## config.mk

```make
export PLATFORM = asap7
export DESIGN_NAME = seven_segment_scan_controller
export DESIGN_NICKNAME = d
export VERILOG_FILES = /design/src/rtl/seven_segment_pkg.sv /design/src/rtl/binary_to_bcd_serial.sv /design/src/rtl/seven_segment_scan_controller.sv
export SDC_FILE = /design/constraint.sdc
export NUM_CORES = 1
export LEC_CHECK = 0
export BUFFER_PORTS_ARGS = -buffer_cell BUFx2_ASAP7_75t_R
export CORE_MARGIN = 1.2
export CORE_UTILIZATION = 60
export CORNER = WC
export CTS_CLUSTER_DIAMETER = 15
export DETAILED_ROUTE_END_ITERATION = 10
export PLACE_DENSITY = 0.81
export SLEW_MARGIN = 20
export SYNTH_ARGS = -nofsm -noshare
export SYNTH_HDL_FRONTEND = slang
export SYNTH_SLANG_ARGS = --single-unit
```

## constraint.sdc

```tcl
# times in ps, capacitances in fF
create_clock -name i_clk -period 1070 [get_ports i_clk]
set_input_delay 107 -clock i_clk [delete_from_list [all_inputs] [get_ports i_clk]]
set_output_delay 107 -clock i_clk [all_outputs]
set_load 2 [all_outputs]
```

## src/rtl/seven_segment_pkg.sv

```systemverilog
// Shared types, segment constants and the digit-to-pattern decoder for the scan display.
// Pure definitions; no timing or flow control of its own.
package seven_segment_pkg;

  typedef logic [6:0] seg_t;

  localparam seg_t SEG_BLANK = 7'b0000000;
  localparam seg_t SEG_ERROR = 7'b1001111;

  typedef enum logic {
    ST_IDLE    = 1'b0,
    ST_CONVERT = 1'b1
  } bcd_state_e;

  // Segment order is a..g from bit 6 down to bit 0, active-high.
  function automatic seg_t seg_decode(input logic [3:0] i_code);
    seg_t r_pat;
    case (i_code)
      4'd0:    r_pat = 7'b1111110;
      4'd1:    r_pat = 7'b0110000;
      4'd2:    r_pat = 7'b1101101;
      4'd3:    r_pat = 7'b1111001;
      4'd4:    r_pat = 7'b0110011;
      4'd5:    r_pat = 7'b1011011;
      4'd6:    r_pat = 7'b1011111;
      4'd7:    r_pat = 7'b1110000;
      4'd8:    r_pat = 7'b1111111;
      4'd9:    r_pat = 7'b1111011;
      default: r_pat = SEG_ERROR;
    endcase
    return r_pat;
  endfunction

endpackage

```

## src/rtl/binary_to_bcd_serial.sv

```systemverilog
// Serial double-dabble converter: one add-3/shift step per cycle, DATA_W cycles per value.
// Start is accepted only while idle; requests during a conversion are dropped, not queued.
module binary_to_bcd_serial
  import seven_segment_pkg::*;
#(
  parameter int DATA_W = 8,
  parameter int DIGITS = 3
) (
  input  logic                  i_clk,
  input  logic                  i_reset,
  input  logic                  i_start,
  input  logic [DATA_W-1:0]     i_value,
  output logic                  o_busy,
  output logic                  o_done,
  output logic [4*DIGITS-1:0]   o_bcd
);

  localparam int BCD_W = 4 * DIGITS;
  localparam int SR_W  = BCD_W + DATA_W;
  localparam int CNT_W = $clog2(DATA_W + 1);
  localparam logic [CNT_W-1:0] LAST_STEP = CNT_W'(DATA_W - 1);

  bcd_state_e        r_state;
  bcd_state_e        w_state_nxt;
  logic [CNT_W-1:0]  r_step;
  logic [SR_W-1:0]   r_shift;
  logic [BCD_W-1:0]  w_adj;
  logic [SR_W-1:0]   w_shifted;
  logic              w_last;
  logic              w_accept;

  always_comb begin
    w_adj = '0;
    for (int i = 0; i < DIGITS; i++) begin
      w_adj[4*i +: 4] = (r_shift[DATA_W+4*i +: 4] >= 4'd5) ? r_shift[DATA_W+4*i +: 4] + 4'd3
                                                           : r_shift[DATA_W+4*i +: 4];
    end
  end

  assign w_shifted = {w_adj, r_shift[DATA_W-1:0]} << 1;
  assign w_last    = (r_step == LAST_STEP);

  // Exposes the post-step BCD field so the caller can commit it on the final edge.
  assign o_bcd = w_shifted[SR_W-1 -: BCD_W];

  always_ff @(posedge i_clk or posedge i_reset) begin
    if (i_reset) begin
      r_state <= ST_IDLE;
    end else begin
      r_state <= w_state_nxt;
    end
  end

  always_comb begin
    w_state_nxt = r_state;
    o_busy      = 1'b0;
    o_done      = 1'b0;
    w_accept    = 1'b0;
    case (r_state)
      ST_IDLE: begin
        if (i_start) begin
          w_accept    = 1'b1;
          w_state_nxt = ST_CONVERT;
        end
      end
      ST_CONVERT: begin
        o_busy = 1'b1;
        if (w_last) begin
          o_done      = 1'b1;
          w_state_nxt = ST_IDLE;
        end
      end
      default: w_state_nxt = ST_IDLE;
    endcase
  end

  always_ff @(posedge i_clk or posedge i_reset) begin
    if (i_reset) begin
      r_step  <= '0;
      r_shift <= '0;
    end else if (w_accept) begin
      r_step  <= '0;
      r_shift <= {{BCD_W{1'b0}}, i_value};
    end else if (o_busy) begin
      r_step  <= r_step + CNT_W'(1);
      r_shift <= w_shifted;
    end
  end

endmodule

```

## src/rtl/seven_segment_scan_controller.sv

```systemverilog
// Converts a loaded binary value to BCD and time-multiplexes it onto common-anode digits.
// Pins update one cycle after the display register; loads arriving while busy are ignored.
module seven_segment_scan_controller
  import seven_segment_pkg::*;
#(
  parameter int DATA_W      = 8,
  parameter int DIGITS      = 3,
  parameter int REFRESH_DIV = 50000
) (
  input  logic                i_clk,
  input  logic                i_reset,
  input  logic                i_load,
  input  logic [DATA_W-1:0]   i_value,
  input  logic                i_blank_zeros,
  output logic                o_busy,
  output logic [DIGITS-1:0]   o_anode,
  output logic [6:0]          o_segments
);

  localparam int CNT_W = (REFRESH_DIV > 2) ? $clog2(REFRESH_DIV) : 1;
  localparam int IDX_W = (DIGITS > 1) ? $clog2(DIGITS) : 1;

  generate
    if ((longint'(10) ** DIGITS) <= (longint'(1) << DATA_W)) begin : g_bad_digits
      $error("DIGITS too small to hold every DATA_W-bit value");
    end
    if (REFRESH_DIV < 2) begin : g_bad_refresh
      $error("REFRESH_DIV must be at least 2");
    end
  endgenerate

  logic [4*DIGITS-1:0] r_display;
  logic [CNT_W-1:0]    r_refresh;
  logic [IDX_W-1:0]    r_idx;
  logic [DIGITS-1:0]   r_anode;
  seg_t                r_segments;

  logic [4*DIGITS-1:0] w_bcd;
  logic                w_done;
  logic [DIGITS-1:0]   w_lead_zero;
  logic                w_run_zero;
  logic [3:0]          w_digit;
  logic                w_blank;
  logic [DIGITS-1:0]   w_anode;
  seg_t                w_seg;

  binary_to_bcd_serial #(
    .DATA_W (DATA_W),
    .DIGITS (DIGITS)
  ) u_bcd (
    .i_clk   (i_clk),
    .i_reset (i_reset),
    .i_start (i_load),
    .i_value (i_value),
    .o_busy  (o_busy),
    .o_done  (w_done),
    .o_bcd   (w_bcd)
  );

  // w_lead_zero[i]: nibbles i..DIGITS-1 of the display are all zero.
  always_comb begin
    w_lead_zero = '0;
    w_run_zero  = 1'b1;
    for (int i = DIGITS - 1; i >= 0; i--) begin
      w_run_zero     = w_run_zero && (r_display[4*i +: 4] == 4'd0);
      w_lead_zero[i] = w_run_zero;
    end
  end

  always_comb begin
    w_digit = '0;
    w_blank = 1'b0;
    w_anode = '1;
    for (int i = 0; i < DIGITS; i++) begin
      if (r_idx == IDX_W'(i)) begin
        w_digit    = r_display[4*i +: 4];
        w_blank    = (i != 0) && i_blank_zeros && w_lead_zero[i];
        w_anode[i] = 1'b0;
      end
    end
    w_seg = w_blank ? SEG_BLANK : seg_decode(w_digit);
  end

  always_ff @(posedge i_clk or posedge i_reset) begin
    if (i_reset) begin
      r_display  <= '0;
      r_refresh  <= '0;
      r_idx      <= '0;
      r_anode    <= '1;
      r_segments <= SEG_BLANK;
    end else begin
      if (w_done) begin
        r_display <= w_bcd;
      end
      if (r_refresh == CNT_W'(REFRESH_DIV - 1)) begin
        r_refresh <= '0;
        r_idx     <= (r_idx == IDX_W'(DIGITS - 1)) ? '0 : r_idx + IDX_W'(1);
      end else begin
        r_refresh <= r_refresh + CNT_W'(1);
      end
      r_anode    <= w_anode;
      r_segments <= w_seg;
    end
  end

  assign o_anode    = r_anode;
  assign o_segments = r_segments;

endmodule

```

# Word level (Yosys, flattened, before mapping)
# Memory sizes are Yosys's and may differ from the RTL's.
# Cells that the tools add are included.
[totals] romBits=112 in_bits=12 n_memories=1 out_inout_bits=11 ff_bits=65 word_cells=55
[classes] n_reduce_logical=7 n_eq_ne=4 n_bitwise=1 addsub=6 order_cmp=3 muxes=25
[memory_table] name="(name not given)" depth=16 width=7 read_ports=1 rd_clocked_by_memory_dff=0 wr=0 line="seven_segment_pkg.sv:18" source="case (i_code)"
[op_table] operator="20-bit 2-to-1 mux" n=2
[op_table] operator="4-bit 2-to-1 mux" n=7
[op_table] operator="16-bit by 1-bit adder with 16-bit output (second input constant)" n=1
[op_table] operator="16-bit equality test (second input constant)" n=1
[op_table] operator="16-bit 2-to-1 mux" n=1
[op_table] operator="4-bit by 3-bit >= comparator with 1-bit output (second input constant)" n=3
[op_table] operator="1-bit 2-to-1 mux" n=11
[op_table] operator="4-bit by 2-bit adder with 4-bit output (second input constant)" n=2
[op_table] operator="4-bit logical NOT" n=2
[op_table] operator="7-bit 2-to-1 mux" n=1
[op_table] operator="4-bit by 1-bit adder with 4-bit output (second input constant)" n=1
[op_table] operator="4-bit by 3-bit equality test with 1-bit output (second input constant)" n=1
[op_table] operator="3-bit by 2-bit adder with 3-bit output (second input constant)" n=1
[op_table] operator="1-bit logical AND" n=3
[op_table] operator="3-bit 2-to-1 mux" n=1
[op_table] operator="2-bit by 1-bit adder with 2-bit output (second input constant)" n=1
[op_table] operator="2-bit by 1-bit equality test with 1-bit output (second input constant)" n=1
[op_table] operator="2-bit equality test (second input constant)" n=1
[op_table] operator="2-bit logical NOT" n=1
[op_table] operator="2-bit 2-to-1 mux" n=1
[op_table] operator="1-bit case mux with 2 select lines" n=1
[op_table] operator="2-bit nonzero test" n=1
[op_table] operator="1-bit inverter" n=1

# Depth between registers and ports, before layout
# Gate-level depths: netlist (run 1).
[depth] word_depth=6 depth_mapped=7 mapped_depth_nobuf=5

# Hierarchy
# From an unflattened synthesis (run 1), not the netlist that was laid out.
[unflattened] cells_unflattened=336 area_unflattened_um2=49.528
[modules_own_cells] module="seven_segment_scan_controller" seq_area_each_um2=15.163 cells_per_inst=190 area_each_um2=28.868 instances=1
[modules_own_cells] module="binary_to_bcd_serial" seq_area_each_um2=9.477 cells_per_inst=146 area_each_um2=20.660 instances=1

# Least setup slack after synthesis (run 1)
# OpenSTA, ideal clock, no wires.
[synth_path] path_type="reg-to-reg" from="reg r_refresh[0]" to="reg r_refresh[13]" slack_ps=648.6 setup_ps=38.5 stages_incl_launch_ff=7 arrival_time_ps=382.9 path_buffers=1 t_required_ps=1031.5 synth_period_minus_slack_ps=421.4 path_cell_list="DFFASRHQNx1 -> OR4x1 -> BUFx6f -> OR3x2 -> OR3x1 -> OR2x2 -> XOR2x1"
[synth_between] elab_chain_cells=2 word_cells_on_any_way=3 classes_between="add/sub (1); eq/ne (1); mux (1)"
[synth_lines] element="start, declared" line="seven_segment_scan_controller.sv:33" source="logic [CNT_W-1:0] r_refresh;"
[synth_lines] element="start signal, assigned" line="seven_segment_scan_controller.sv:99" source="r_refresh <= r_refresh + CNT_W'(1);"
[synth_lines] element="16-bit by 1-bit adder with 16-bit output / 16-bit equality test (equally long branches)" line="seven_segment_scan_controller.sv:99, seven_segment_scan_controller.sv:95"
[synth_lines] element="16-bit 2-to-1 mux *" line="seven_segment_scan_controller.sv:95" source="if (r_refresh == CNT_W'(REFRESH_DIV - 1)) begin"
# Every way passes the cells marked *; elsewhere a longest branch is shown, timed or not.
# A chain may end at the register's enable or synchronous reset.

# Final worst setup path (run 1)
[layout_path] from="reg u_bcd.r_state" to="out o_busy"
[layout_between] elab_chain_cells=1
[layout_lines] element="start, declared" line="binary_to_bcd_serial.sv:23" source="bcd_state_e r_state;"
[layout_lines] element="start signal, assigned" line="binary_to_bcd_serial.sv:50" source="r_state <= w_state_nxt;"
[layout_lines] element="1-bit 2-to-1 mux" line="binary_to_bcd_serial.sv:59" source="case (r_state)"
[layout_lines] element="end, declared" line="seven_segment_scan_controller.sv:15" source="output logic o_busy,"
# Every way passes these cells.

==> results of run 1 <==
-- state kept, by name (all words and copies together), names as in the netlist --
register and flops:
r_display 12, u_bcd.r_shift 20, o_anode 3, u_bcd.r_state 1
o_segments 7, u_bcd.r_step 4, r_idx 2, r_refresh 16
-- final cells by class --
| type | instances | area (um^2) |
|---|---|---|
| fill | 413 | 24.7 |
| sequential | 65 | 24.6 |
| multi-input combinational | 203 | 21.5 |
| tie | 65 | 2.84 |
| tap | 66 | 1.92 |
| timing repair buffer | 25 | 1.82 |
| inverter | 32 | 1.46 |
| clock buffer | 13 | 1.34 |
| clock inverter | 1 | 0.0875 |
-- worst paths after layout --
check | slack, ps | startpoint | cells past startpoint | to
setup / recovery | 499 | u_bcd.r_state | 2 | o_busy
hold / removal | 42 | i_reset | 2 | u_bcd.r_shift[4]
setup reg to reg | 509 | u_bcd.r_state | 5 | r_display[3]
hold reg to reg | 78 | u_bcd.r_shift[2] | 1 | u_bcd.r_shift[3]
max in group asynchronous | 831 | i_reset | 3 | u_bcd.r_shift[18]
min in group i_clk | 58 | i_value[0] | 2 | u_bcd.r_shift[0]
-- per-layer routing --
layer | wire (um) | global-route usage (%) | up-vias
M1 | - | - | 1168
M6 | 0 | 0 | 0
M7 | 0 | 0 | -
M3 | 366 | 13.8 | 122
M4 | 53 | 2.00 | 14
M2 | 271 | 16.6 | 1670
M5 | 16 | 2.50 | 0
-- power breakdown --
| group | total (mW) | switching (mW) | internal [mW] |
|---|---|---|---|
| Sequential | 0.0969 | 0.0201 | 0.0767 |
| Combinational | 0.104 | 0.0497 | 0.0543 |
| Clock | 0.0355 | 0.0186 | 0.0168 |
-- layout by cell type, fill, tap and decap left out, types with 5 or more instances in the layout --
cell type	count
DFFASRHQNx1	65
TIEHIx1	65
NAND2x1	39
BUFx2	35
INVx1	30
OAI21x1	25
OA21x2	24
AO21x1	18
OA211x2	13
AOI21x1	13
AND3x1	9
NOR2x1	9
OR3x1	8
XNOR2x2	8
XOR2x2	6
OR4x1	5
AND2x2	5
-- stage by stage --
step / setup slack (ps) / hold slack, ps / util [%] / area [um^2]
2_1_floorplan: 559 / 79.1 / - / 52.2
3_3_place_gp: 527 / 82.6 / 67.5 / 54.2
3_5_place_dp: 515 / 82.4 / 67.5 / 54.2
4_1_cts: 497 / 43.1 / 69.2 / 55.6
5_1_grt: 474 / 40.3 / 69.2 / 55.6
6_report: 499 / 41.7 / 69.2 / 55.6
-- logic make-up (layout without fill, tap and decap cells) --
logic type               after synthesis  count (layout)  synth area share [%]
AO/OA/AOI/OAI                         97              97                  21.3
XOR/XNOR                              15              15                  4.90
flip-flops                            65              65                  49.9
AND/OR/NAND/NOR                       90              90                  17.1
other                                  1              65                0.0885
buffers and inverters                 53              71                  6.49
adder cells (fa/ha/maj)                1               1                 0.266
==> flow_metrics.py, run 1 <==
metrics = {
    "synthesis": {
        "yosys_most_used_dff": "DFFASRHQNx1",
        "yosys_register_bits": 65,
        "ys_top_cells_by_count": "DFFASRHQNx1 (65), NAND2x1 (39), INVx1 (31)",
        "async_flop_share_pct": 100,
        "synth.area.top_cells": "DFFASRHQNx1 (50%), NAND2x1 (6.9%), OAI21x1 (5.9%), OA21x2 (5.0%), AO21x1 (3.2%)",
        "yosys.area.top_type": "DFFASRHQNx1",
        "yosysWarnings": 1,
        "synth_top_area_share_pct": 49.9,
        "syn_area_per_cell_um2": 0.153,
        "synth_cells": 322,
        "ys_seq_area_share_pct": 49.9,
        "yosysUniqueCellTypes": 35,
        "syn_area_um2": 49.4,
        "yosysMostFrequentCell": "DFFASRHQNx1",
    },
    "critical_path": {
        "crit_type": "reg -> out",
        "critical_path.startpoint_type": "flip-flop",
        "cp-end-kind": "primary output",
        "path_delay_family": "buffers and inverters",
        "arrival_ps": 464,
        "crit_required_ps": 963,
        "worstPathBufferInverterCount": 2,
        "cp_max_fo": 16,
        "max_stage_delay_ps": 164,
        "crit_chain": "INVx1 > BUFx2",
        "critPathSlowestCell": "DFFASRHQNx1",
    },
    "pwr": {
        "p_total_mw": 0.237,
        "leakage_nw": 498,
        "max-vdd-ir-drop_uv": 1270,
        "p_per_area_mw_per_mm2": 4250,
    },
    "clock_tree": {
        "cts_buffers": 9,
        "cts_root_buf": "BUFx2",
        "cts_tree": "built",
        "cts_setup_buffers": 0,
        "ctsHtreeMaxLevel": 3,
        "clk_pin_slew_ps": 48,
        "cts_max_path_buffers": 2,
        "hold_buffers": 0,
        "cts.sinks": 65,
        "clk_latency_ps": 92,
        "cts_resized": 0,
    },
    "status": {
        "status": "finished, final reports clean",
    },
    "die": {
        "fp.coreArea_um2": 80.4,
        "start_util_pct": 61.5,
        "ios": 23,
        "num_rows": 33,
        "dieHeight_um": 11.5,
        "die-area_um2": 132,
        "die-width_um": 11.5,
    },
    "global_route": {
        "grt_usage_pct": 7.09,
        "grt_pass1_vias": 2781,
        "grt_pass1_wl_mm": 1.26,
        "grt_max_degree": 39,
        "gr-total-overflow": 0,
    },
    "layout": {
        "layout-drive-gt1-share_pct": 26.5,
        "area_delta_synth_final_pct": 12.6,
        "final_cells": 470,
        "insertedDiodeCount": 0,
        "fin_nets": 413,
    },
    "sta": {
        "setup_viol": 0,
        "skew_ps": 8.86,
        "fin_crit_ps": 571,
        "tightestPinTransition_ps": 205,
        "finalSetupTns_ps": 0,
        "fmax_ghz": 1.75,
        "slew_violations": 0,
        "period_share_pct": 53.4,
        "slew_headroom_pct": 35.9,
        "finalHoldViolCount": 0,
        "rsz0062_at_grt": "no",
    },
    "detailed_routing": {
        "drcViolationCount": 0,
        "via_count": 2974,
        "postRouteAntennaNets": 0,
        "wl_um": 707,
        "drt_iter0_markers": 145,
        "dr.pass1.iters": 4,
        "post_drt_via_cell_ratio": 6.33,
        "wl_per_cell_um": 1.50,
    },
    "job": {
        "maxCapViolations": 0,
    },
    "placed_design": {
        "dp_cells": 456,
        "io_buffers": 22,
        "gp_congestion": 0.526,
        "hpwl_um": 531,
    },
    "worst_hold_path": {
        "hold_path_class": "in -> async",
    },
}
(Power assumes the default switching activity.)
==> inputs of run 2 (changes only) <==
--- a/config.mk
+++ b/config.mk
@@ -7,11 +7,11 @@
 export LEC_CHECK = 0
 export BUFFER_PORTS_ARGS = -buffer_cell BUFx2_ASAP7_75t_R
 export CORE_MARGIN = 1.2
-export CORE_UTILIZATION = 60
+export CORE_UTILIZATION = 55
 export CORNER = WC
 export CTS_CLUSTER_DIAMETER = 15
 export DETAILED_ROUTE_END_ITERATION = 10
-export PLACE_DENSITY = 0.81
+export PLACE_DENSITY = 0.78
 export SLEW_MARGIN = 20
 export SYNTH_ARGS = -nofsm -noshare
 export SYNTH_HDL_FRONTEND = slang
==> constraint.sdc (replaced) <==
# times in ps, capacitances in fF
create_clock -name i_clk -period 490 [get_ports i_clk]
set_input_delay 49 -clock i_clk [delete_from_list [all_inputs] [get_ports i_clk]]
set_output_delay 49 -clock i_clk [all_outputs]
set_load 2 [all_outputs]
==> run 2 against run 1 <==
  * Utilization shrank 3.0 points
  * Die area grew 7.2%
  * Sequential power grew 110%
  * Worst hold slack got worse by 23 ps
  * Combinational power rose by 130%
  * Power is 120% higher
  * Sequential share of layout area down 1.1 points
  * Global-route usage is 0.14 points lower
  * Worst setup slack got worse by 440 ps
  * Count of clock-buffer cells in the layout up 3
  * Clock power is 140% higher
  * Wire length grew 8.1%
  * Critical path type unchanged
  * Highest routed layer is now M7
==> flow_metrics.py, run 2 (synthesized netlist as in run 1, its figures left out) <==
metrics = {
    "status": {
        "status": "finished, final reports clean",
    },
    "layout": {
        "largestRegisters": "u_bcd.r_shift: 20 flops, r_refresh: 16 flops, r_display: 12 flops",
        "insertedDiodeCount": 0,
        "largest_register": "u_bcd.r_shift",
        "final_cell_mix": "DFFASRHQNx1 (65), TIEHIx1 (65), BUFx2 (50), NAND2x1 (39), INVx1 (30)",
        "layout-drive-gt1-share_pct": 29.5,
        "fin_nets": 428,
        "area_delta_synth_final_pct": 15.6,
        "largest_register_ffs": 20,
    },
    "detailed_routing": {
        "wl_per_cell_um": 1.56,
        "dr.pass1.iters": 4,
        "drcViolationCount": 0,
        "drt_iter0_markers": 138,
        "postRouteAntennaNets": 0,
        "m2Wirelength_um": 295,
        "m3_length_um": 394,
        "wl_um": 764,
        "wl_m4_um": 51,
        "via_count": 3134,
        "post_drt_via_cell_ratio": 6.41,
    },
    "placed_design": {
        "gp_congestion": 0.565,
        "place_ws_ps": 66.9,
        "hpwl_um": 546,
        "io_buffers": 22,
    },
    "clock_tree": {
        "cts_setup_buffers": 0,
        "cts_tree": "built",
        "cts_buffers": 9,
        "cts_root_buf": "BUFx2",
        "cts.sinks": 65,
        "clk_pin_slew_ps": 50,
        "cts_max_path_buffers": 2,
        "clk_latency_ps": 95,
        "ctsHtreeMaxLevel": 3,
    },
    "critical_path": {
        "path_delay_family": "buffers and inverters",
        "arrival_ps": 386,
        "r2r_cells": 5,
        "crit_required_ps": 441,
        "cp_num_cells": 2,
        "critical_path.startpoint_type": "flip-flop",
        "worstPathBufferInverterCount": 2,
        "cp-end-kind": "primary output",
        "crit_type": "reg -> out",
        "crit_chain": "INVx1 > BUFx2",
        "max_stage_delay_ps": 114,
        "critPathSlowestCell": "DFFASRHQNx1",
        "cp_max_fo": 15,
    },
    "sta": {
        "worst_slack_ps": 55.2,
        "slew_violations": 0,
        "period_share_pct": 88.7,
        "setup_viol": 0,
        "rsz0062_at_grt": "no",
        "fmax_ghz": 2.30,
        "fin_crit_ps": 435,
        "slew_headroom_pct": 36.5,
        "finalHoldViolCount": 0,
        "tightestPinTransition_ps": 203,
        "skew_ps": 9.94,
        "finalSetupTns_ps": 0,
    },
    "die": {
        "fp.coreArea_um2": 86.3,
        "dieHeight_um": 11.9,
        "die-area_um2": 141,
        "num_rows": 34,
        "start_util_pct": 57.3,
        "ios": 23,
        "die-width_um": 11.9,
    },
    "pwr": {
        "seqPwrFrac_pct": 39.4,
        "max-vdd-ir-drop_uv": 2550,
        "leakage_nw": 521,
        "p_total_mw": 0.528,
        "clockPowerShare_pct": 16.4,
        "p_sw_mw": 0.194,
        "p_int_mw": 0.334,
        "combPwrFrac_pct": 44.2,
        "p_per_area_mw_per_mm2": 9240,
        "switching_share_pct": 36.7,
    },
    "worst_hold_path": {
        "hold_path_class": "in -> reg",
        "hold_depth": 3,
    },
    "global_route": {
        "grt_usage_pct": 6.94,
        "gr-total-overflow": 0,
        "grt_pass1_wl_mm": 1.27,
        "grt_max_degree": 42,
        "grt_pass1_vias": 2873,
    },
    "job": {
        "maxCapViolations": 0,
    },
}
run 2: worst min-delay path: cells and delay by family:
family	cells	cell delay [ps]
buf+inv	2	49
compound gates	1	46
run 2: what timing repair did:
item / CTS / global route
gates resized for setup: 0 / 0
endpoints found under the hold margin: 25 / 7
hold buffers: 3 / 7
run 2: cell type report:
| class | count | area, um^2 |
|---|---|---|
| tie | 65 | 2.84 |
| tap | 68 | 1.98 |
| inverter | 32 | 1.46 |
| clock buffer | 16 | 1.69 |
| timing repair buffer | 40 | 2.97 |
| sequential | 65 | 24.6 |
| multi-input combinational | 203 | 21.5 |
| fill | 464 | 29.1 |
run 2: path summary, 6_finish.rpt:
| check | from | endpoint | slack [ps] |
|---|---|---|---|
| hold / removal | i_value[0] | u_bcd.r_shift[0] | 18 |
| setup reg to reg | r_refresh[8] | r_idx[0] | 64 |
| setup / recovery | u_bcd.r_state | o_busy | 55 |
| max in group asynchronous | i_reset | u_bcd.r_step[1] | 306 |
| hold reg to reg | u_bcd.r_shift[7] | u_bcd.r_shift[8] | 80 |
| min in group asynchronous | i_reset | u_bcd.r_shift[8] | 21 |
run 2: stage by stage:
step / cell area, um^2 / cells / hold WS [ps] / utilization, %
6_report: 57.1 / 489 / 18.2 / 66.2
3_5_place_dp: 54.7 / 463 / 81.5 / 63.4
5_1_grt: 57.1 / 489 / 12.1 / 66.2
4_1_cts: 56.6 / 482 / 1.37 / 65.6
3_3_place_gp: 54.7 / 463 / 80.2 / 63.4
2_1_floorplan: 52.2 / 386 / 79.1 / -
run 2: power by group through the flow:
stage	combinational (mW)	clock (mW)	sequential (mW)
floorplan	0.219	0	0.204
global placement	0.228	0	0.211
detailed placement	0.232	0	0.211
CTS	0.233	0.0873	0.208
global route	0.246	0.0917	0.211
finish	0.234	0.0866	0.208
run 2: per-layer routing:
metal	up-vias	GRT usage (%)	share of wire, %
M1	1199	-	-
M2	1767	15.9	39
M3	133	13.8	52
M4	26	1.97	6.7
M5	5	2.39	2.6
M6	4	0	0
M7	-	0	0.13
